### src/rtl/serial_adder_if.sv
// serial_adder_if: operand/result bundle for the bit-serial adder.
//   start    - request (master -> slave), sampled in IDLE or DONE
//   a, b     - WIDTH-bit operands (master -> slave)
//   cin      - carry-in (master -> slave)
//   sub      - subtract select, present only when SERIAL_ADDER_SUB_EN is defined
//   sum      - WIDTH-bit result (slave -> master), held until the next completion
//   cout     - carry out of the MSB (slave -> master)
//   overflow - signed overflow (slave -> master)
//   busy     - high while bits are being processed (slave -> master)
//   done     - one-cycle completion pulse (slave -> master)
// Optional feature macro: SERIAL_ADDER_SUB_EN.
interface serial_adder_if #(
  parameter int WIDTH = 8
) ();
  logic             start;
  logic [WIDTH-1:0] a;
  logic [WIDTH-1:0] b;
  logic             cin;
`ifdef SERIAL_ADDER_SUB_EN
  logic             sub;
`endif
  logic [WIDTH-1:0] sum;
  logic             cout;
  logic             overflow;
  logic             busy;
  logic             done;

`ifdef SERIAL_ADDER_SUB_EN
  modport master (output start, a, b, cin, sub, input sum, cout, overflow, busy, done);
  modport slave  (input start, a, b, cin, sub, output sum, cout, overflow, busy, done);
`else
  modport master (output start, a, b, cin, input sum, cout, overflow, busy, done);
  modport slave  (input start, a, b, cin, output sum, cout, overflow, busy, done);
`endif
endinterface

### src/rtl/serial_adder.sv
// serial_adder: bit-serial adder, one full-adder stage plus a carry flip-flop,
// processing WIDTH-bit operands LSB-first at one bit per clock.
// Ports:
//   clk   - rising-edge clock
//   reset - synchronous active-high reset
//   bus   - serial_adder_if.slave (start/a/b/cin[/sub] in, sum/cout/overflow/busy/done out)
// Timing: the accepting edge loads the operands, WIDTH further edges process
// the bits, and the last of those raises done for one cycle.  A start seen in
// DONE is accepted like one seen in IDLE, giving a WIDTH+1 clock throughput.
// Optional feature macro: SERIAL_ADDER_SUB_EN adds the sub input; sub=1 loads
// ~b and forces the carry-in to 1 so the result is a - b.
module serial_adder #(
  parameter int WIDTH = 8
) (
  input logic          clk,
  input logic          reset,
  serial_adder_if.slave bus
);
  localparam int CW = $clog2(WIDTH);

  typedef enum logic [1:0] {
    IDLE = 2'd0,
    RUN  = 2'd1,
    DONE = 2'd2
  } state_t;

  state_t           state_q, state_d;
  logic [WIDTH-1:0] a_sh_q, a_sh_d;
  logic [WIDTH-1:0] b_sh_q, b_sh_d;
  // Holds the low WIDTH-1 result bits while the next operation runs, so the
  // visible sum stays untouched until completion.
  logic [WIDTH-2:0] shadow_q, shadow_d;
  logic             carry_q, carry_d;
  logic [CW-1:0]    cnt_q, cnt_d;
  logic [WIDTH-1:0] sum_q, sum_d;
  logic             cout_q, cout_d;
  logic             ovf_q, ovf_d;

  logic             bit_s;
  logic             carry_nx;
  logic [WIDTH-1:0] shift_w;
  logic             b_load_inv;
  logic             carry_load;

  // Full-adder stage on the current LSBs.
  assign bit_s    = a_sh_q[0] ^ b_sh_q[0] ^ carry_q;
  assign carry_nx = (a_sh_q[0] & b_sh_q[0]) | (carry_q & (a_sh_q[0] ^ b_sh_q[0]));
  // New bit enters at the MSB end; on the final bit this is the complete sum.
  assign shift_w  = {bit_s, shadow_q};

`ifdef SERIAL_ADDER_SUB_EN
  assign b_load_inv = bus.sub;
  assign carry_load = bus.sub | bus.cin;
`else
  assign b_load_inv = 1'b0;
  assign carry_load = bus.cin;
`endif

  always_comb begin
    state_d  = state_q;
    a_sh_d   = a_sh_q;
    b_sh_d   = b_sh_q;
    shadow_d = shadow_q;
    carry_d  = carry_q;
    cnt_d    = cnt_q;
    sum_d    = sum_q;
    cout_d   = cout_q;
    ovf_d    = ovf_q;
    case (state_q)
      IDLE, DONE: begin
        if (bus.start) begin
          a_sh_d  = bus.a;
          b_sh_d  = b_load_inv ? ~bus.b : bus.b;
          carry_d = carry_load;
          cnt_d   = '0;
          state_d = RUN;
        end else begin
          state_d = IDLE;
        end
      end
      RUN: begin
        a_sh_d   = a_sh_q >> 1;
        b_sh_d   = b_sh_q >> 1;
        shadow_d = shift_w[WIDTH-1:1];
        carry_d  = carry_nx;
        cnt_d    = cnt_q + 1'b1;
        if (cnt_q == CW'(WIDTH - 1)) begin
          // carry_q is still the carry into the MSB here, carry_nx the carry out.
          sum_d   = shift_w;
          cout_d  = carry_nx;
          ovf_d   = carry_q ^ carry_nx;
          state_d = DONE;
        end
      end
      default: state_d = IDLE;
    endcase
  end

  always_ff @(posedge clk) begin
    if (reset) begin
      state_q  <= IDLE;
      a_sh_q   <= '0;
      b_sh_q   <= '0;
      shadow_q <= '0;
      carry_q  <= 1'b0;
      cnt_q    <= '0;
      sum_q    <= '0;
      cout_q   <= 1'b0;
      ovf_q    <= 1'b0;
    end else begin
      state_q  <= state_d;
      a_sh_q   <= a_sh_d;
      b_sh_q   <= b_sh_d;
      shadow_q <= shadow_d;
      carry_q  <= carry_d;
      cnt_q    <= cnt_d;
      sum_q    <= sum_d;
      cout_q   <= cout_d;
      ovf_q    <= ovf_d;
    end
  end

  assign bus.sum      = sum_q;
  assign bus.cout     = cout_q;
  assign bus.overflow = ovf_q;
  assign bus.busy     = (state_q == RUN);
  assign bus.done     = (state_q == DONE);
endmodule

### src/flat_wrapper.sv
// flat-port wrapper written by rule: the top's interface ports become plain ports
module serial_adder_flat 
#(
  parameter int WIDTH = 8
)
  (clk, reset, bus_start, bus_a, bus_b, bus_cin, bus_sum, bus_cout, bus_overflow, bus_busy, bus_done);
  serial_adder_if #(.WIDTH(WIDTH)) bus_i ();
  input logic clk;
  input logic reset;
  input wire logic [$bits(bus_i.start)-1:0] bus_start;
  input wire logic [$bits(bus_i.a)-1:0] bus_a;
  input wire logic [$bits(bus_i.b)-1:0] bus_b;
  input wire logic [$bits(bus_i.cin)-1:0] bus_cin;
  output wire logic [$bits(bus_i.sum)-1:0] bus_sum;
  output wire logic [$bits(bus_i.cout)-1:0] bus_cout;
  output wire logic [$bits(bus_i.overflow)-1:0] bus_overflow;
  output wire logic [$bits(bus_i.busy)-1:0] bus_busy;
  output wire logic [$bits(bus_i.done)-1:0] bus_done;
  assign bus_i.start = bus_start;
  assign bus_i.a = bus_a;
  assign bus_i.b = bus_b;
  assign bus_i.cin = bus_cin;
  assign bus_sum = bus_i.sum;
  assign bus_cout = bus_i.cout;
  assign bus_overflow = bus_i.overflow;
  assign bus_busy = bus_i.busy;
  assign bus_done = bus_i.done;
  serial_adder #(.WIDTH(WIDTH)) u_core (.clk(clk), .reset(reset), .bus(bus_i));
endmodule
### config.mk
export PLATFORM = ihp-sg13g2
export DESIGN_NAME = serial_adder_flat
export DESIGN_NICKNAME = d
export VERILOG_FILES = /design/src/rtl/serial_adder_if.sv /design/src/rtl/serial_adder.sv /design/src/flat_wrapper.sv
export SDC_FILE = /design/constraint.sdc
export NUM_CORES = 1
export LEC_CHECK = 0
export ABC_AREA = 1
export BUFFER_PORTS_ARGS = -buffer_cell sg13g2_buf_2
export CORE_MARGIN = 35
export CORE_UTILIZATION = 45
export CTS_CLUSTER_SIZE = 8
export DETAILED_ROUTE_END_ITERATION = 8
export PLACE_DENSITY = 0.67
export RECOVER_POWER = 25
export SYNTH_ARGS = -nofsm -noshare
export SYNTH_HDL_FRONTEND = slang
export SYNTH_SLANG_ARGS = --single-unit
### constraint.sdc
create_clock -name clk -period 1.7 [get_ports clk]
set_input_delay 0.17 -clock clk [delete_from_list [all_inputs] [get_ports clk]]
set_output_delay 0.17 -clock clk [all_outputs]
set_load 0.03 [all_outputs]
### Word-level counts from Yosys, hierarchy flattened

Index checks and enable logic that the tools add are counted.

| operators by class | value |
|---|---|
| add/sub/neg operators | 1 |
| equality and inequality tests | 5 |
| muxes and demuxes | 11 |
| bitwise gates (word level) | 6 |
| reduce and logical (&&, ||, !) cells | 5 |

Operators with widths:

| kind | number |
|---|---|
| one-hot mux 8 bit (2 select lines) | 2 |
| 2-to-1 mux 8 bit | 2 |
| one-hot mux 3 bit (2 select lines) | 1 |
| one-hot mux 2 bit (2 select lines) | 1 |
| AND reduction 2 bit | 2 |
| adder 3 x 1 -> 3 bit (second input constant) | 1 |
| == test 3 bit (second input constant) | 1 |
| 2-to-1 mux 3 bit | 1 |
| bitwise XOR 1 bit | 3 |
| AND 1 bit | 2 |
| == test 2 x 1 -> 1 bit (second input constant) | 1 |
| == test 2 bit (second input constant) | 1 |
| logical NOT 2 bit | 1 |
| 2-to-1 mux 1 bit | 2 |
| 2-to-1 mux 2 bit | 1 |
| != test 2 x 1 -> 1 bit (second input constant) | 1 |
| != test 2 bit (second input constant) | 1 |
| one-hot mux 1 bit (2 select lines) | 1 |
| nonzero test 2 bit | 1 |
| OR reduction 2 bit | 1 |
| OR 1 bit | 1 |

| storage, ports and cells | value |
|---|---|
| register bits | 39 |
| output and inout bits | 12 |
| logic and storage cells | 37 |

### Longest topological paths before layout

Gate-level depths: netlist (run 1).

| logic depth | value |
|---|---|
| word-level depth | 4 |
| gate-level depth with buffers | 7 |
| gate-level depth less buffers | 6 |

### Worst setup path after synthesis (run 1)

OpenSTA, ideal clock, no wires.

| timing path | value |
|---|---|
| kind | register to register |
| start | register u_core.state_q[0] |
| end | register u_core.b_sh_q[3] |
| setup time | 125 ps |
| data arrival time | 644 ps |
| setup slack | 931 ps |
| stages on the path, launching flop included | 6 |
| buffers on the path | 1 |
| path through | dfrbpq_1 > inv_2 > nor2_2 > buf_2 > nor3_1 > nor3_2 |

| on the way | value |
|---|---|
| elaborated cells on any way between the ends | 8 |
| those cells by class | eq/ne (3); mux (1); reduce/logical (4) |

RTL lines:

| element | line | source |
|---|---|---|
| start, declared | serial_adder.sv:27 | `state_t state_q, state_d;` |
| start signal, assigned | serial_adder.sv:111 | `state_q <= state_d;` |
| == test 2 x 1 -> 1 bit (*) | n/a |  |
| named net bus_busy | flat_wrapper.sv:17 | `output wire logic [$bits(bus_i.busy)-1:0] bus_busy;` |
| nonzero test 2 bit (no line) | n/a |  |
| AND reduction 2 bit (no line) | n/a |  |
| end signal, assigned | serial_adder.sv:113 | `b_sh_q <= b_sh_d;` |
| end, declared | serial_adder.sv:29 | `logic [WIDTH-1:0] b_sh_q, b_sh_d;` |

Mark *: on every way through the listed nets, which the timed path passes. The rest lies on a longest branch.
A chain may end at the register's enable or synchronous reset.

### Worst setup path after layout (run 1)

| timing path | value |
|---|---|
| start | register u_core.state_q[0] |
| end | register u_core.sum_q[3] (netlist: u_core.bus.sum[3]) |

| on the way | value |
|---|---|
| cells in the longest elaborated chain, start to end | 2 |

RTL lines:

| element | line | source |
|---|---|---|
| == test 2 x 1 -> 1 bit | serial_adder.sv:69 | `case (state_q)` |
| AND reduction 2 bit (no line) | n/a |  |
| end signal, assigned | serial_adder.sv:117 | `sum_q <= sum_d;` |
| end, declared | serial_adder.sv:35 | `logic [WIDTH-1:0] sum_q, sum_d;` |

Every way passes these cells.

==> results.py, run 1 <==
metrics = {
    "logic_synthesis": {
        "yosysSeqAreaShare_pct": 55.5,
        "synth_cell_types": 20,
        "synth_area_um2": 3450,
        "synth-seq-cells": 39,
        "syn_area_per_cell_um2": 16.9,
        "synth_warnings": 1,
        "synthCells": 204,
    },
    "sta": {
        "hold_viol_final": 0,
        "drv_fanout": 0,
        "skew_ps": 2.22,
        "rsz0062_at_grt": "no",
        "max_clock_freq_ghz": 0.865,
        "slew_headroom_pct": 90.2,
        "setup_viol": 0,
        "period_needed_ps": 1160,
        "period_share_pct": 68.0,
        "worst_pin_slew_ps": 246,
        "slew_viol_final": 0,
        "whs_ps": 134,
        "timing.setup.tns_ps": 0,
    },
    "worst_setup_path": {
        "crit_fanout": 8,
        "required_ps": 1810,
        "crit_chain": "inv_2 > nor2_1 > buf_1 > nand2_1 > buf_1 > nand3_1 > o21ai_1",
        "critPathKind": "reg2reg",
        "cp_common_cell": "buf_1",
        "end_kind": "flip-flop",
        "worstSetupStartpointType": "flip-flop",
        "slowest_stage": "dfrbpq_1",
        "startpoint": "u_core.state_q[0]",
        "arrival_ps": 1260,
        "cpPeakStageDelay_ps": 220,
        "regToRegStartpoint": "u_core.state_q[0]",
    },
    "cts": {
        "tritoncts": "done",
        "cts_root_buffer": "buf_4",
        "htree_levels": 3,
        "postCtsHoldBufs": 0,
        "post-cts-setup-buffers": 0,
        "clkTransAtPathRegs_ps": 40,
        "clk_path_buf_depth": 2,
        "numClockSinks": 39,
        "clock_latency_ps": 230,
        "cts.repair.resized": 0,
        "cts_buffers": 9,
    },
    "drt": {
        "drt_iter0_drc": 58,
        "routed_wl_um": 6260,
        "wl_per_cell_um": 21.7,
        "metal4_length_um": 119,
        "drc": 0,
        "vias": 1503,
        "via_per_inst": 5.22,
        "first_pass_iters": 4,
        "antenna_left": 0,
        "routed.top_layer": "Metal4",
        "metal2Wirelength_um": 3550,
        "wl_metal3_um": 2590,
    },
    "power_and_ir_drop": {
        "total_power_mw": 1.90,
        "peakVddDrop_uv": 2490,
        "p_leak_nw": 213,
        "power_density_nw_per_um2": 465,
    },
    "global_route": {
        "grt-ovfl-total": 0,
        "grt_util_all_layers_pct": 3.60,
        "grt_max_degree": 9,
        "grt_pass1_wl_um": 9630,
        "antenna_found_initial": 0,
        "grt_pass1_vias": 1579,
    },
    "place": {
        "place_congestion": 0.496,
        "numPortBuffers": 31,
        "dp_cells": 278,
        "dp_hpwl_um": 4940,
    },
    "run": {
        "maxCapViolations": 0,
    },
    "die": {
        "num_rows": 22,
        "core-area_um2": 7260,
        "die_width_um": 158,
        "floorplan.initialDensity_pct": 47.4,
        "die_area_um2": 24800,
        "die_h_um": 158,
        "num_io_pins": 32,
        "num_tap_cells": 0,
    },
    "finish": {
        "fill_cells": 423,
        "diodes": 0,
        "final_nets": 309,
        "drive_above_1_share_pct": 18.8,
        "stdcell_count": 288,
        "area_delta_synth_final_pct": 18.4,
    },
    "hold_path": {
        "hold_start": "reset",
        "hold_path.class": "in2reg",
    },
    "outcome": {
        "status": "completed",
    },
}
## registers in the layout, summed over array words and instances (netlist names)
| name | count |
|---|---|
| u_core.shadow_q | 7 |
| u_core.carry_q | 1 |
| u_core.bus.sum | 8 |
| u_core.bus.overflow | 1 |
| u_core.b_sh_q | 8 |
| u_core.state_q | 2 |
| u_core.cnt_q | 3 |
| u_core.a_sh_q | 8 |
| u_core.bus.cout | 1 |
## worst max-delay path, delay by kind of cell (launching register included)
| family | cells | cell delay [ps] |
|---|---|---|
| AOI/OAI and AO/OA | 1 | 70 |
| DFF | 1 | 220 |
| buffers and inverters | 3 | 420 |
| and+or+nand+nor | 3 | 330 |
## cell type report
cell class / count / area, µm² / area share [%]
tie cells: 39 / 283 / 6.94
inverters: 15 / 90.7 / 2.22
clock inverters: 1 / 5.44 / 0.133
clock buffers: 9 / 131 / 3.20
repair buffers: 48 / 386 / 9.47
multi-input cells: 137 / 1270 / 31.2
flip-flops and latches: 39 / 1910 / 46.8
## cell families (layout without fill, tap and decap cells)
family,count (synthesis),after routing,synth area share [%]
AND/OR/NAND/NOR,91,91,24.8
flip-flops,39,39,55.5
other,1,39,0.211
AO/OA/AOI/OAI,45,45,12.0
XOR/XNOR,1,1,0.421
buffers and inverters,27,73,7.16
## synth_stat cells
cell type / instances / area (µm²)
nand2_2: 2 / 21.8
dfrbpq_1: 39 / 1910
a21oi_1: 12 / 109
nand3_1: 12 / 109
tiehi: 1 / 7.26
nand2_1: 21 / 152
nor2b_1: 3 / 27.2
inv_2: 2 / 14.5
inv_1: 12 / 65.3
nor3_2: 9 / 147
o21ai_1: 31 / 281
xnor2_1: 1 / 14.5
buf_16: 1 / 45.4
buf_4: 2 / 29.0
nor3_1: 19 / 172
nor2_2: 12 / 131
inv_4: 1 / 10.9
a22oi_1: 2 / 21.7
buf_2: 9 / 81.6
nor2_1: 13 / 94.3
## layout by cell type, fill, tap and decap left out, types with 12 or more instances in the layout
| cell | n |
|---|---|
| buf_1 | 27 |
| dfrbpq_1 | 39 |
| nand2_1 | 21 |
| buf_2 | 21 |
| nor3_1 | 19 |
| inv_1 | 13 |
| nand3_1 | 12 |
| tiehi | 39 |
| a21oi_1 | 12 |
| nor2_1 | 15 |
| o21ai_1 | 31 |
## path summary, 6_finish.rpt
path	end	slack, ps	depth (start not counted)
min reg2reg	u_core.bus.cout	300	2
min	u_core.state_q[0]	130	2
max	u_core.bus.sum[3]	540	7
max reg2reg	u_core.bus.sum[3]	540	7
## report_power, final
part | switching, mW | internal [mW]
Combinational | 0.104 | 0.0620
Sequential | 0.0238 | 1.31
Clock | 0.204 | 0.195
Total | 0.332 | 1.57
## metrics by stage
stage / util [%] / area, µm² / setup slack (ps)
finish: 56.2 / 4080 / 544
global route: 56.2 / 4080 / 462
CTS: 56.5 / 4110 / 583
detailed placement: 54.6 / 3970 / 597
global placement: 54.6 / 3970 / 618
floorplan: - / 3720 / 931
## metal layers
metal | vias to the layer above | GRT usage [%]
Metal1 | 844 | -
Metal2 | 639 | 9.43
Metal3 | 20 | 5.41
Metal4 | 0 | 0
Metal5 | - | 0
(Power assumes the default switching activity.)
==> run 2, diff against run 1 <==
--- a/config.mk
+++ b/config.mk
@@ -5,13 +5,13 @@
 export SDC_FILE = /design/constraint.sdc
 export NUM_CORES = 1
 export LEC_CHECK = 0
-export ABC_AREA = 1
+export ABC_AREA = 0
 export BUFFER_PORTS_ARGS = -buffer_cell sg13g2_buf_2
 export CORE_MARGIN = 35
 export CORE_UTILIZATION = 45
 export CTS_CLUSTER_SIZE = 8
 export DETAILED_ROUTE_END_ITERATION = 8
-export PLACE_DENSITY = 0.67
+export PLACE_DENSITY = 0.7
 export RECOVER_POWER = 25
 export SYNTH_ARGS = -nofsm -noshare
 export SYNTH_HDL_FRONTEND = slang
==> constraint.sdc (replaced) <==
create_clock -name clk -period 1.05 [get_ports clk]
set_input_delay 0.105 -clock clk [delete_from_list [all_inputs] [get_ports clk]]
set_output_delay 0.105 -clock clk [all_outputs]
set_load 0.03 [all_outputs]
==> run 2 against run 1 <==
  * Power is 60% higher
  * Routed wire length shrank 5.7%
  * Clock-buffer cell count stayed put
  * Global-route usage is 0.13 points lower
  * Sequential power rose by 59%
  * Setup slack got worse by 470 ps
  * Highest routed layer unchanged
==> results.py, run 2 <==
metrics = {
    "cts": {
        "clock_latency_ps": 230,
        "postCtsHoldBufs": 0,
        "cts_root_buffer": "buf_4",
        "tritoncts": "done",
        "clkTransAtPathRegs_ps": 40,
        "htree_levels": 3,
        "clk_path_buf_depth": 2,
        "numClockSinks": 39,
        "cts_buffers": 9,
    },
    "logic_synthesis": {
        "synthCells": 194,
        "yosysMostFrequentCell": "dfrbpq_1",
        "synth_warnings": 1,
        "yosysSeqAreaShare_pct": 54.7,
        "synth_common_cells": "39 x dfrbpq_1, 37 x nor2_1, 25 x nand2_1",
        "synth-seq-cells": 39,
        "synth_area_um2": 3490,
        "netlist.area_leader.share_pct": 54.7,
        "yosys.area.top_type": "dfrbpq_1",
        "ys_top_cells_by_area": "dfrbpq_1 55%, nor2_1 7.7%, mux2_1 7.3%, nand2_1 5.2%, nor3_1 3.6%",
        "syn_area_per_cell_um2": 18.0,
        "synth_cell_types": 27,
        "synth_top_flop_cell": "dfrbpq_1",
    },
    "sta": {
        "rsz0062_at_grt": "no",
        "period_needed_ps": 979,
        "timing.setup.tns_ps": 0,
        "period_share_pct": 93.3,
        "max_clock_freq_ghz": 1.02,
        "hold_viol_final": 0,
        "setup_ws_ps": 70.6,
        "slew_viol_final": 0,
        "slew_headroom_pct": 92.5,
        "setup_viol": 0,
        "drv_fanout": 0,
        "worst_pin_slew_ps": 187,
        "skew_ps": 5.39,
    },
    "die": {
        "num_io_pins": 32,
        "num_tap_cells": 0,
        "die_h_um": 158,
        "core-area_um2": 7300,
        "num_rows": 22,
        "floorplan.initialDensity_pct": 47.8,
        "die_width_um": 158,
        "die_area_um2": 25000,
    },
    "finish": {
        "final_nets": 304,
        "drive_above_1_share_pct": 20.5,
        "area_delta_synth_final_pct": 21.2,
        "layout_common_cells": "39 x dfrbpq_1, 39 x tiehi, 37 x nor2_1",
        "diodes": 0,
        "fill_cells": 402,
    },
    "global_route": {
        "grt_max_degree": 9,
        "grt_pass1_vias": 1520,
        "antenna_found_initial": 0,
        "grt-ovfl-total": 0,
        "grt_util_all_layers_pct": 3.47,
        "grt_pass1_wl_um": 9410,
    },
    "worst_setup_path": {
        "required_ps": 1160,
        "critPathKind": "reg2reg",
        "crit_fanout": 8,
        "end_kind": "flip-flop",
        "arrival_ps": 1090,
        "worstSetupStartpointType": "flip-flop",
    },
    "drt": {
        "antenna_left": 0,
        "first_pass_iters": 4,
        "drc": 0,
        "vias": 1397,
        "wl_per_cell_um": 20.9,
        "drt_iter0_drc": 50,
        "routed.top_layer": "Metal4",
        "metal2Wirelength_um": 3300,
        "routed_wl_um": 5910,
        "wl_metal3_um": 2600,
        "via_per_inst": 4.94,
        "metal4_length_um": 5,
    },
    "power_and_ir_drop": {
        "power_density_nw_per_um2": 717,
        "p_leak_nw": 211,
        "total_power_mw": 3.04,
        "peakVddDrop_uv": 5880,
    },
    "run": {
        "maxCapViolations": 0,
    },
    "place": {
        "place_congestion": 0.484,
        "numPortBuffers": 31,
        "dp_hpwl_um": 4670,
        "pre_cts_ws_ps": 89.1,
    },
    "outcome": {
        "status": "completed",
    },
    "hold_path": {
        "hold_path.class": "in2reg",
    },
}
==> run 2: what timing repair did <==
action                     in CTS  in global routing
gates resized for setup         0                  3
setup buffers                   0                  1
setup endpoints to repair       0                  4
==> run 2: layout make-up <==
type	count	area, µm²	area share [%]
Clock buffer	9	131	3.08
Clock inverter	1	5.44	0.128
Inverter	1	18.1	0.428
Multi-Input combinational cell	141	1410	33.3
Sequential cell	39	1910	45.1
Tie cell	39	283	6.68
Timing Repair Buffer	53	479	11.3
==> run 2: logic make-up after synthesis <==
group	share of synthesized area (%)
AO/OA/AOI/OAI	8.15
buffers and inverters	4.78
AND/OR/NAND/NOR	23.7
other	0.208
flip-flops	54.7
XOR/XNOR	1.25
multiplexers	7.27
==> run 2: worst max-delay path, cell delays in order, from the launching register on <==
cell and delay, ps:
dfrbpq_1 180, nand2b_2 150, buf_1 120, or2_1 190
buf_8 120, nand2_1 40, a21oi_1 50
==> run 2: per-stage QoR <==
| stage | hold slack [ps] | instance area [µm²] | cells | util [%] |
|---|---|---|---|---|
| floorplan | 233 | 3770 | 232 | - |
| global route | 62.0 | 4240 | 283 | 58.0 |
| global placement | 287 | 4100 | 272 | 56.2 |
| CTS | 58.4 | 4240 | 282 | 58.0 |
| finish | 65.5 | 4240 | 283 | 58.0 |
| detailed placement | 291 | 4100 | 272 | 56.2 |
==> run 2: path summary, 6_finish.rpt <==
kind,endpoint,from,depth (start not counted),slack [ps]
max,u_core.bus.cout,u_core.state_q[1],6,70
min,u_core.b_sh_q[1],reset,2,70
max reg2reg,u_core.bus.cout,u_core.state_q[1],6,70
min reg2reg,u_core.bus.cout,u_core.bus.cout,2,300
==> run 2: routing by layer <==
layer	global-route usage, %	vias to the layer above
Metal5	0	-
Metal4	0	0
Metal3	5.41	4
Metal2	8.84	580
Metal1	-	813
==> run 2: power by group <==
part | switching, mW | total (mW) | internal, mW
clock | 0.327 | 0.644 | 0.316
sequential | 0.0317 | 2.12 | 2.09
combinational | 0.139 | 0.269 | 0.129
